<file path="config.mk">
export PLATFORM = asap7
export DESIGN_NAME = spi_frame_writer
export DESIGN_NICKNAME = d
export VERILOG_FILES = /design/src/rtl/spi_frame_writer.sv
export SDC_FILE = /design/constraint.sdc
export NUM_CORES = 1
export LEC_CHECK = 0
export ABC_CLOCK_PERIOD_IN_PS = 245
export BUFFER_PORTS_ARGS = -buffer_cell BUFx3_ASAP7_75t_R
export CORE_MARGIN = 1
export CORE_UTILIZATION = 40
export CORNER = BC
export CTS_CLUSTER_DIAMETER = 25
export CTS_CLUSTER_SIZE = 40
export DETAILED_ROUTE_END_ITERATION = 12
export SYNTH_ARGS = -nofsm -noshare
export SYNTH_HDL_FRONTEND = slang
export SYNTH_SLANG_ARGS = --single-unit
export TNS_END_PERCENT = 100
</file>
<file path="constraint.sdc">
# times in ps, capacitances in fF
create_clock -name clk -period 245 [get_ports clk]
set_input_delay 49 -clock clk [delete_from_list [all_inputs] [get_ports clk]]
set_output_delay 49 -clock clk [all_outputs]
set_load 3 [all_outputs]
</file>
<file path="src/rtl/spi_frame_writer.sv">
// rtl/spi_frame_writer.sv - SPI slave byte receiver that packs LED pixel bytes into RAM and triggers transmit
//
// Ports:
//   clk        system clock, at least 8x spi_sclk
//   rst_n      asynchronous active-low reset
//   spi_sclk   SPI clock (mode 0, idle low), MOSI sampled on its rising edge
//   spi_mosi   SPI data, MSB first
//   spi_cs_n   SPI chip select, active low, one frame per low period
//   trans_busy downstream serializer is transmitting
//   spi_data   assembled byte, replicated to all RAM lanes downstream
//   byte_en    one-hot RAM byte enable (lane 3 first)
//   wraddress  RAM word address
//   wren       RAM write strobe, one cycle per byte
//   read       transmit trigger pulse, one cycle
//   frame_len  bytes accepted in the last completed frame
//   ovf        sticky overflow of the last frame, cleared at next frame start

module spi_frame_writer #(
    parameter int SYNC_STAGES = 2,
    parameter int ADDR_W      = 6
) (
    input  logic              clk,
    input  logic              rst_n,
    input  logic              spi_sclk,
    input  logic              spi_mosi,
    input  logic              spi_cs_n,
    input  logic              trans_busy,
    output logic [7:0]        spi_data,
    output logic [3:0]        byte_en,
    output logic [ADDR_W-1:0] wraddress,
    output logic              wren,
    output logic              read,
    output logic [ADDR_W+2:0] frame_len,
    output logic              ovf
);

    localparam int CNT_W = ADDR_W + 3;
    localparam logic [CNT_W-1:0] CAP = CNT_W'(4 << ADDR_W);

    typedef enum logic [1:0] {
        IDLE = 2'd0,
        RECV = 2'd1,
        DONE = 2'd2
    } state_t;

    state_t           state;
    logic [SYNC_STAGES-1:0] sclk_sync;
    logic [SYNC_STAGES-1:0] mosi_sync;
    logic [SYNC_STAGES-1:0] cs_sync;
    logic             sclk_d;
    logic             cs_d;
    logic [SYNC_STAGES:0] settle;

    logic [7:0]       shift_reg;
    logic [2:0]       bit_cnt;
    logic [CNT_W-1:0] byte_cnt;
    logic             pending;

    logic             sclk_s;
    logic             mosi_s;
    logic             cs_s;
    logic             settled;
    logic             sclk_rise;
    logic             cs_fall;
    logic             cs_rise;
    logic [7:0]       next_shift;
    logic             byte_done;
    logic             wr_now;
    logic [CNT_W-1:0] cnt_after;

    // Synchronizers. cs_n presets high and sclk low so reset looks like an idle bus.
    always_ff @(posedge clk or negedge rst_n) begin
        if (!rst_n) begin
            sclk_sync <= '0;
            mosi_sync <= '0;
            cs_sync   <= '1;
            sclk_d    <= 1'b0;
            cs_d      <= 1'b1;
            settle    <= '0;
        end else begin
            sclk_sync <= {sclk_sync[SYNC_STAGES-2:0], spi_sclk};
            mosi_sync <= {mosi_sync[SYNC_STAGES-2:0], spi_mosi};
            cs_sync   <= {cs_sync[SYNC_STAGES-2:0], spi_cs_n};
            sclk_d    <= sclk_s;
            cs_d      <= cs_s;
            settle    <= {settle[SYNC_STAGES-1:0], 1'b1};
        end
    end

    // Edges are masked until the pipeline has flushed the reset preset; otherwise a
    // cs_n held low through reset release would look like a falling edge.
    always_comb begin
        sclk_s     = sclk_sync[SYNC_STAGES-1];
        mosi_s     = mosi_sync[SYNC_STAGES-1];
        cs_s       = cs_sync[SYNC_STAGES-1];
        settled    = settle[SYNC_STAGES];
        sclk_rise  = settled & sclk_s & ~sclk_d;
        cs_fall    = settled & ~cs_s & cs_d;
        cs_rise    = settled & cs_s & ~cs_d;
        next_shift = {shift_reg[6:0], mosi_s};
        byte_done  = (state == RECV) && sclk_rise && (bit_cnt == 3'd7);
        wr_now     = byte_done && (byte_cnt < CAP);
        cnt_after  = byte_cnt + CNT_W'(wr_now);
    end

    always_ff @(posedge clk or negedge rst_n) begin
        if (!rst_n) begin
            state     <= IDLE;
            shift_reg <= '0;
            bit_cnt   <= '0;
            byte_cnt  <= '0;
            pending   <= 1'b0;
            spi_data  <= '0;
            byte_en   <= '0;
            wraddress <= '0;
            wren      <= 1'b0;
            read      <= 1'b0;
            frame_len <= '0;
            ovf       <= 1'b0;
        end else begin
            wren <= 1'b0;
            read <= 1'b0;
            case (state)
                IDLE: begin
                    if (cs_fall) begin
                        byte_cnt <= '0;
                        bit_cnt  <= '0;
                        ovf      <= 1'b0;
                        state    <= RECV;
                    end
                end
                RECV: begin
                    if (sclk_rise) begin
                        shift_reg <= next_shift;
                        bit_cnt   <= bit_cnt + 3'd1;
                    end
                    if (wr_now) begin
                        spi_data  <= next_shift;
                        wraddress <= byte_cnt[ADDR_W+1:2];
                        byte_en   <= 4'b1000 >> byte_cnt[1:0];
                        wren      <= 1'b1;
                        byte_cnt  <= cnt_after;
                    end else if (byte_done) begin
                        ovf <= 1'b1;
                    end
                    // A byte finishing on the same cycle as cs_n rising is still counted.
                    if (cs_rise) begin
                        frame_len <= cnt_after;
                        bit_cnt   <= '0;
                        state     <= (cnt_after == '0) ? IDLE : DONE;
                    end
                end
                DONE: begin
                    // A new frame start abandons the deferred trigger.
                    if (cs_fall) begin
                        byte_cnt <= '0;
                        bit_cnt  <= '0;
                        ovf      <= 1'b0;
                        pending  <= 1'b0;
                        state    <= RECV;
                    end else if (!trans_busy) begin
                        read    <= 1'b1;
                        pending <= 1'b0;
                        state   <= IDLE;
                    end else if (!pending) begin
                        pending <= 1'b1;
                    end
                end
                default: state <= IDLE;
            endcase
        end
    end

endmodule

</file>
==> flow_summary.json, run 1 <==
{
  "status": "finished clean",
  "drc": 0,
  "cp_num_cells": 7,
  "row_count": 37,
  "die_x_um": 12.2,
  "portBuffers": 35,
  "critPathBufInv": 2,
  "startpoint_type": "flop",
  "viasPerCell": 5.53,
  "crit_arrival_ps": 265,
  "syn_area_um2": 41.3,
  "leakage_nw": 25.4,
  "p_total_w": 0.000808,
  "grt_pass1_wl_um": 1140,
  "synth.avg_cell_area_um2": 0.153,
  "fin_crit_sh_pct": 94.7,
  "min_period_ps": 232,
  "initial_core_util_pct": 41.0,
  "final_core_util_pct": 50.5,
  "seq_area_um2": 23.5,
  "synth-adder-area-share_pct": 0,
  "diodes": 0,
  "drtAntennaViolNets": 0,
  "cp_cell_sequence": "INVx2 -> OR5x1 -> OR4x2 -> BUFx6f -> OR3x1 -> XNOR2x2 -> OA21x2",
  "worst_setup_path_end_kind": "flop",
  "drtPass1Iterations": 4,
  "setup_viol": 0,
  "mostFrequentLayoutCell": "TIEHIx1",
  "multi_input_area_um2": 14.5,
  "ios": 36,
  "tightest_slew_ps": 111,
  "cts_htree_levels": 3,
  "ys_ff_latch": 62,
  "seq_area_frac_synth_pct": 56.8,
  "synth_cells": 270,
  "peakVddDrop_v": 0.00451,
  "fin_skew_ps": 4.37,
  "max_freq_mhz": 4310,
  "holdWs_ps": 6.06,
  "synth-simple-area-share_pct": 15.8,
  "clk_latency_ps": 47,
  "top_regs": "byte_cnt x9, frame_len x9, spi_data x8",
  "cpPeakStageDelay_ps": 51,
  "rsz0062_at_grt": "false",
  "synth_xor_area_share_pct": 3.14,
  "hold_buffers": 3,
  "synth_ff_type": "DFFASRHQNx1",
  "die-area_um2": 148,
  "grt_pass1_vias": 2375,
  "synthToLayoutAreaGrowth_pct": 23.1,
  "reg2reg_depth": 7,
  "grt_max_degree": 41,
  "power_density_nw_per_um2": 15900,
  "cts-root-buf": "BUFx2",
  "fin_setup_tns_ps": 0,
  "path_clk_slew_ps": 26,
  "track_usage_pct": 6.04,
  "drt-total-wl_um": 674,
  "slew_viol_final": 0,
  "crit_type": "flop to flop",
  "post_cts_resized": 0,
  "dp_hpwl_um": 496,
  "core_um2": 101,
  "cts_tree": "built",
  "numCtsBuffers": 9,
  "min_path_type": "primary input to asynchronous set/reset pin",
  "layout_common_cells": "TIEHIx1, DFFASRHQNx1, INVx1",
  "relSlewSlack_pct": 65.2,
  "synth_compound_area_share_pct": 16.2,
  "required_ps": 278,
  "critPathMaxFanout": 14,
  "fin_nets": 385,
  "synthArstFlopShare_pct": 100,
  "drive_gt1_share_pct": 31.0,
  "wire_per_inst_um": 1.47,
  "cts_sinks": 62,
  "die_h_um": 12.2,
  "crit_slowest_cell": "DFFASRHQNx1",
  "cp_top_family": "simple AND/OR/NAND/NOR gates",
  "overflow": 0,
  "hold_viol": 0,
  "num_vias": 2535,
  "drv_cap": 0,
  "gp_congestion": 0.548,
  "n_fill_cell": 554,
  "cts_setup_buffers": 0,
  "clk_path_buf_depth": 2,
  "drt_iter0_drc": 69,
  "synth_comb_area_leader": "compound AO/OA/AOI/OAI gates",
  "ys.warnings.count": 1,
  "synth_cell_types": 31
}
## per-stage QoR
stage,area [um^2],setup WS [ps],std cells
floorplan,44.1,13.7,332
global placement,49.3,22.3,439
detailed placement,49.3,19.7,439
CTS,50.9,14.0,458
global route,50.9,7.47,458
finish,50.9,12.9,458
## cell usage after synthesis (all sizes together) (2+ instances only)
cell type	number	share of area, %
OAI21	7	2.0
XNOR2	6	2.4
NOR2	6	1.3
OA21	25	6.2
BUF	11	2.2
OR4	3	0.78
NAND2	22	4.7
OR2	8	1.7
AND2	11	2.5
AND3	7	1.5
AND4	4	0.99
OR3	9	1.9
INV	53	5.7
OA211	2	0.56
AO21	12	2.5
DFFASRHQN	62	57
AOI21	13	3.7
XOR2	2	0.78
## routing by layer
layer | vias up | wire length [um] | GRT usage, %
M7 | - | 0 | 0
M5 | 0 | 24 | 2.47
M3 | 91 | 327 | 11.4
M2 | 1406 | 277 | 13.4
M4 | 30 | 44 | 2.63
M1 | 1008 | - | -
M6 | 0 | 0 | 0
## path summary, 6_finish.rpt
path	start	end	slack (ps)
setup / recovery	state[1]	frame_len[7]	13
max in group asynchronous	rst_n	byte_cnt[3]	173
hold reg to reg	settle[1]	settle[2]	30
hold / removal	rst_n	bit_cnt[1]	6
setup reg to reg	state[1]	frame_len[7]	13
min in group clk	spi_cs_n	cs_sync[0]	9
## cell type report
cell class | count | share of cell area [%]
Multi-Input combinational cell | 143 | 28.6
Clock inverter | 6 | 1.03
Clock buffer | 10 | 1.75
Inverter | 53 | 4.61
Sequential cell | 62 | 46.2
Timing Repair Buffer | 47 | 8.22
Tap cell | 74 | 4.24
Tie cell | 63 | 5.41
## worst reg2reg max path: cells and delay by family (launching register included)
family                 cells  stage delay, ps
AO/OA/AOI/OAI              1              15
XOR/XNOR                   1              24
buffers and inverters      2              30
flip-flops                 1              51
AND/OR/NAND/NOR            3              99
## power breakdown
group          switching, W  internal, W
registers         0.0000482     0.000342
clock network      0.000155    0.0000924
logic             0.0000875    0.0000830
total              0.000291     0.000517
## logic make-up after synthesis
group | Yosys count
flip-flops | 62
AO/OA/AOI/OAI | 63
other | 1
AND/OR/NAND/NOR | 72
XOR/XNOR | 8
buffers and inverters | 64
Power figures use the tool's default switching activity.
==> run 2, diff against run 1 <==
CAP_MARGIN = 20   (was unset)
CORE_UTILIZATION = 35   (was 40)
==> flow_summary.json, run 2 (synthesis results as in run 1) <==
{
  "status": "finished clean",
  "final_core_util_pct": 45.5,
  "cts_htree_levels": 3,
  "wire_per_inst_um": 1.51,
  "drtAntennaViolNets": 0,
  "drive_gt1_share_pct": 31.3,
  "fin_skew_ps": 3.02,
  "layout_common_cells": "TIEHIx1, DFFASRHQNx1, INVx1",
  "startpoint": "state[1]",
  "synthToLayoutAreaGrowth_pct": 25.2,
  "cts_setup_buffers": 0,
  "grt_pass1_vias": 2426,
  "dp_hpwl_um": 507,
  "numCtsBuffers": 9,
  "pwr-share-comb_pct": 18.7,
  "relSlewSlack_pct": 51.1,
  "drtPass1Iterations": 2,
  "p_seq_share_pct": 43.2,
  "initial_core_util_pct": 36.4,
  "num_vias": 2626,
  "drt_iter0_drc": 69,
  "diodes": 0,
  "switching_power_w": 0.000272,
  "swShare_pct": 30.0,
  "leakage_nw": 26.2,
  "gp_congestion": 0.514,
  "reg2reg_depth": 7,
  "cts-root-buf": "BUFx4",
  "worst_setup_path_end_kind": "flop",
  "max_freq_mhz": 4310,
  "startpoint_type": "flop",
  "peakVddDrop_v": 0.00592,
  "fin_nets": 387,
  "track_usage_pct": 5.56,
  "crit_type": "flop to flop",
  "grt_pass1_wl_um": 1160,
  "cp-endpoint": "byte_en[2]",
  "min_period_ps": 232,
  "fin_setup_tns_ps": 0,
  "critPathMaxFanout": 15,
  "drc": 0,
  "drv_cap": 0,
  "required_ps": 278,
  "die_x_um": 12.9,
  "mostFrequentLayoutCell": "TIEHIx1",
  "intPower_w": 0.000635,
  "clk_latency_ps": 46,
  "regToRegSetupSlack_ps": 13,
  "worstReg2RegEnd": "byte_en[2]",
  "top_regs": "byte_cnt x9, frame_len x9, spi_data x8",
  "row_count": 39,
  "portBuffers": 35,
  "cts_sinks": 62,
  "fin_crit_sh_pct": 94.6,
  "crit_arrival_ps": 265,
  "rsz0062_at_grt": "false",
  "hold_viol": 0,
  "slew_viol_final": 0,
  "clk_path_buf_depth": 2,
  "reg2reg_from": "state[1]",
  "grt_max_degree": 52,
  "cts_tree": "built",
  "clkPwrFrac_pct": 38.1,
  "min_path_type": "primary input to flop",
  "core_um2": 114,
  "drt-total-wl_um": 700,
  "die_h_um": 12.9,
  "power_density_nw_per_um2": 17500,
  "path_clk_slew_ps": 15,
  "ios": 36,
  "tightest_slew_ps": 156,
  "overflow": 0,
  "die-area_um2": 166,
  "viasPerCell": 5.66,
  "setup_viol": 0
}
-- run 2: layout make-up --
cell class                      instances  area, um^2
Clock buffer                           15        2.00
Clock inverter                          1      0.0729
Fill cell                             582        61.9
Inverter                               53        2.35
Multi-Input combinational cell        143        14.5
Sequential cell                        62        23.5
Tap cell                               78        2.27
Tie cell                               63        2.76
Timing Repair Buffer                   49        4.30
-- run 2: power by group through the flow --
stage / clock network (W) / logic, W / registers [W]
floorplan: 0 / 0.000118 / 0.000394
global placement: 0 / 0.000168 / 0.000399
detailed placement: 0 / 0.000169 / 0.000400
CTS: 0.000351 / 0.000171 / 0.000393
global route: 0.000365 / 0.000179 / 0.000397
finish: 0.000346 / 0.000169 / 0.000392
-- run 2: per-layer routing --
| metal | vias to the layer above | routed length [um] | GRT usage [%] |
|---|---|---|---|
| M1 | 1011 | - | - |
| M4 | 30 | 46 | 2.61 |
| M2 | 1478 | 279 | 12.3 |
| M5 | 0 | 24 | 2.05 |
| M3 | 107 | 350 | 10.5 |
| M7 | - | 0 | 0 |
| M6 | 0 | 0 | 0 |
-- run 2: critical path, stage by stage (launching register included) --
cell and delay [ps]:
DFFASRHQNx1 49, INVx2 10, OR5x1 33, OR4x2 42
INVx2 26, BUFx3 26, AND3x1 19, AO21x1 12
-- run 2: worst min-delay path by stage --
| stage | depth (start not counted) | from | end |
|---|---|---|---|
| finish | 2 | spi_sclk | sclk_sync[0] |
| global route | 2 | spi_cs_n | cs_sync[0] |
| CTS | 2 | spi_cs_n | cs_sync[0] |
| detailed placement | 1 | mosi_sync[0] | mosi_sync[1] |
| global placement | 1 | sclk_sync[0] | sclk_sync[1] |
| floorplan | 0 | rst_n | cs_d |
-- run 2: per-stage QoR --
step                power [W]  std cells  setup slack, ps  hold WS, ps  cell area, um^2
finish               0.000907        464             13.1         11.7             51.8
global route         0.000941        464             6.28         7.73             51.8
CTS                  0.000915        464             12.7         10.6             51.8
detailed placement   0.000569        445             15.2         31.3             49.5
global placement     0.000567        445             18.5         31.1             49.5
floorplan            0.000513        332             13.7         23.2             44.1
-- run 2: timing repair --
action	in CTS	in global routing
gates resized for setup	0	0
hold buffers	3	0
hold endpoints to repair	3	0
==> run 3, diff against run 2 <==
CORE_ASPECT_RATIO = 0.9   (was unset)
==> flow_summary.json, run 3 (synthesis results as in run 1) <==
{
  "drtAntennaViolNets": 0,
  "numCtsBuffers": 9,
  "p_total_w": 0.000850,
  "ios": 36,
  "drc": 0,
  "grt_max_degree": 49,
  "portBuffers": 35,
  "grt_pass1_vias": 2425,
  "worst_setup_path_end_kind": "flop",
  "cts-root-buf": "BUFx4",
  "critPathBufInv": 3,
  "drive_gt1_share_pct": 31.2,
  "slew_viol_final": 0,
  "fin_nets": 386,
  "rsz0062_at_grt": "false",
  "leakage_nw": 25.6,
  "die_h_um": 12.3,
  "grt_pass1_wl_um": 1140,
  "required_ps": 278,
  "layout_common_cells": "TIEHIx1, DFFASRHQNx1, INVx1",
  "power_density_nw_per_um2": 16600,
  "synthToLayoutAreaGrowth_pct": 23.8,
  "startpoint_type": "flop",
  "gp_congestion": 0.518,
  "tightest_slew_ps": 116,
  "fin_crit_sh_pct": 97.9,
  "mostFrequentLayoutCell": "TIEHIx1",
  "critPathMaxFanout": 21,
  "setup_viol": 0,
  "track_usage_pct": 5.48,
  "overflow": 0,
  "path_clk_slew_ps": 17,
  "drv_cap": 0,
  "cpPeakStageDelay_ps": 48,
  "placedCellCount": 440,
  "row_count": 37,
  "drt_iter0_drc": 75,
  "dp_slack_ps": 14.2,
  "crit_top_cell": "INVx2",
  "cp_cell_sequence": "INVx2 -> OR5x1 -> OR4x2 -> INVx2 -> BUFx6f -> OA21x2",
  "die-area_um2": 166,
  "diodes": 0,
  "dp_hpwl_um": 493,
  "crit_type": "flop to flop",
  "cts_htree_levels": 3,
  "max_freq_mhz": 4170,
  "status": "finished clean",
  "drt-total-wl_um": 683,
  "clk_path_buf_depth": 2,
  "clk_latency_ps": 47,
  "cts_tree": "built",
  "core_um2": 114,
  "initial_core_util_pct": 36.3,
  "cts_sinks": 62,
  "fin_skew_ps": 3.70,
  "viasPerCell": 5.76,
  "crit_slowest_cell": "DFFASRHQNx1",
  "top_regs": "byte_cnt x9, frame_len x9, spi_data x8",
  "die_x_um": 13.5,
  "relSlewSlack_pct": 63.7,
  "fin_setup_tns_ps": 0,
  "drtPass1Iterations": 3,
  "cts_setup_buffers": 0,
  "final_cells": 459,
  "min_path_type": "primary input to flop",
  "peakVddDrop_v": 0.00414,
  "hold_viol": 0,
  "cp_top_family": "simple AND/OR/NAND/NOR gates",
  "crit_arrival_ps": 273,
  "num_vias": 2645,
  "wire_per_inst_um": 1.49,
  "final_core_util_pct": 45.0,
  "min_period_ps": 240,
  "worst_slack_ps": 5.25
}
==> run 3: report_power, final <==
group	total (W)	leakage (nW)	switching (W)	internal, W
logic	0.000173	17.6	0.0000890	0.0000841
clock network	0.000287	1.30	0.000156	0.000131
registers	0.000390	6.72	0.0000470	0.000343
==> run 3: path summary, 6_finish.rpt <==
check	start	endpoint	slack, ps	cells past startpoint
worst max-delay path	state[1]	spi_data[2]	5	6
worst min-delay path	spi_mosi	mosi_sync[0]	11	2
worst max register to register	state[1]	spi_data[2]	5	6
worst min register to register	cs_sync[0]	cs_sync[1]	31	1
max in group asynchronous	rst_n	frame_len[3]	162	2
min in group asynchronous	rst_n	mosi_sync[0]	12	1
==> run 3: layout make-up <==
class / count / area, um^2
Fill cell: 601 / 62.6
Sequential cell: 62 / 23.5
Multi-Input combinational cell: 143 / 14.5
Timing Repair Buffer: 48 / 4.21
Tie cell: 63 / 2.76
Inverter: 53 / 2.35
Tap cell: 74 / 2.16
Clock buffer: 10 / 1.15
Clock inverter: 6 / 0.525
==> run 3: repair_timing <==
item                       CTS  global route
hold endpoints to repair     3             0
setup endpoints to repair    0             0
hold buffers                 3             0
gates resized for setup      0             0
==> run 3: routing by layer <==
layer | GRT usage [%] | wire, um | up-vias
M2 | 12.7 | 286 | 1500
M5 | 2.50 | 27 | 0
M4 | 2.06 | 43 | 28
M7 | 0 | 0 | -
M1 | - | - | 1010
M3 | 9.94 | 327 | 107
M6 | 0 | 0 | 0
==> run 3: stage by stage <==
stage          area, um^2  hold slack [ps]
4_1_cts              51.2             9.51
2_1_floorplan        44.1             23.2
3_3_place_gp         49.3             30.9
6_report             51.2             10.6
5_1_grt              51.2             7.19
3_5_place_dp         49.3             31.3
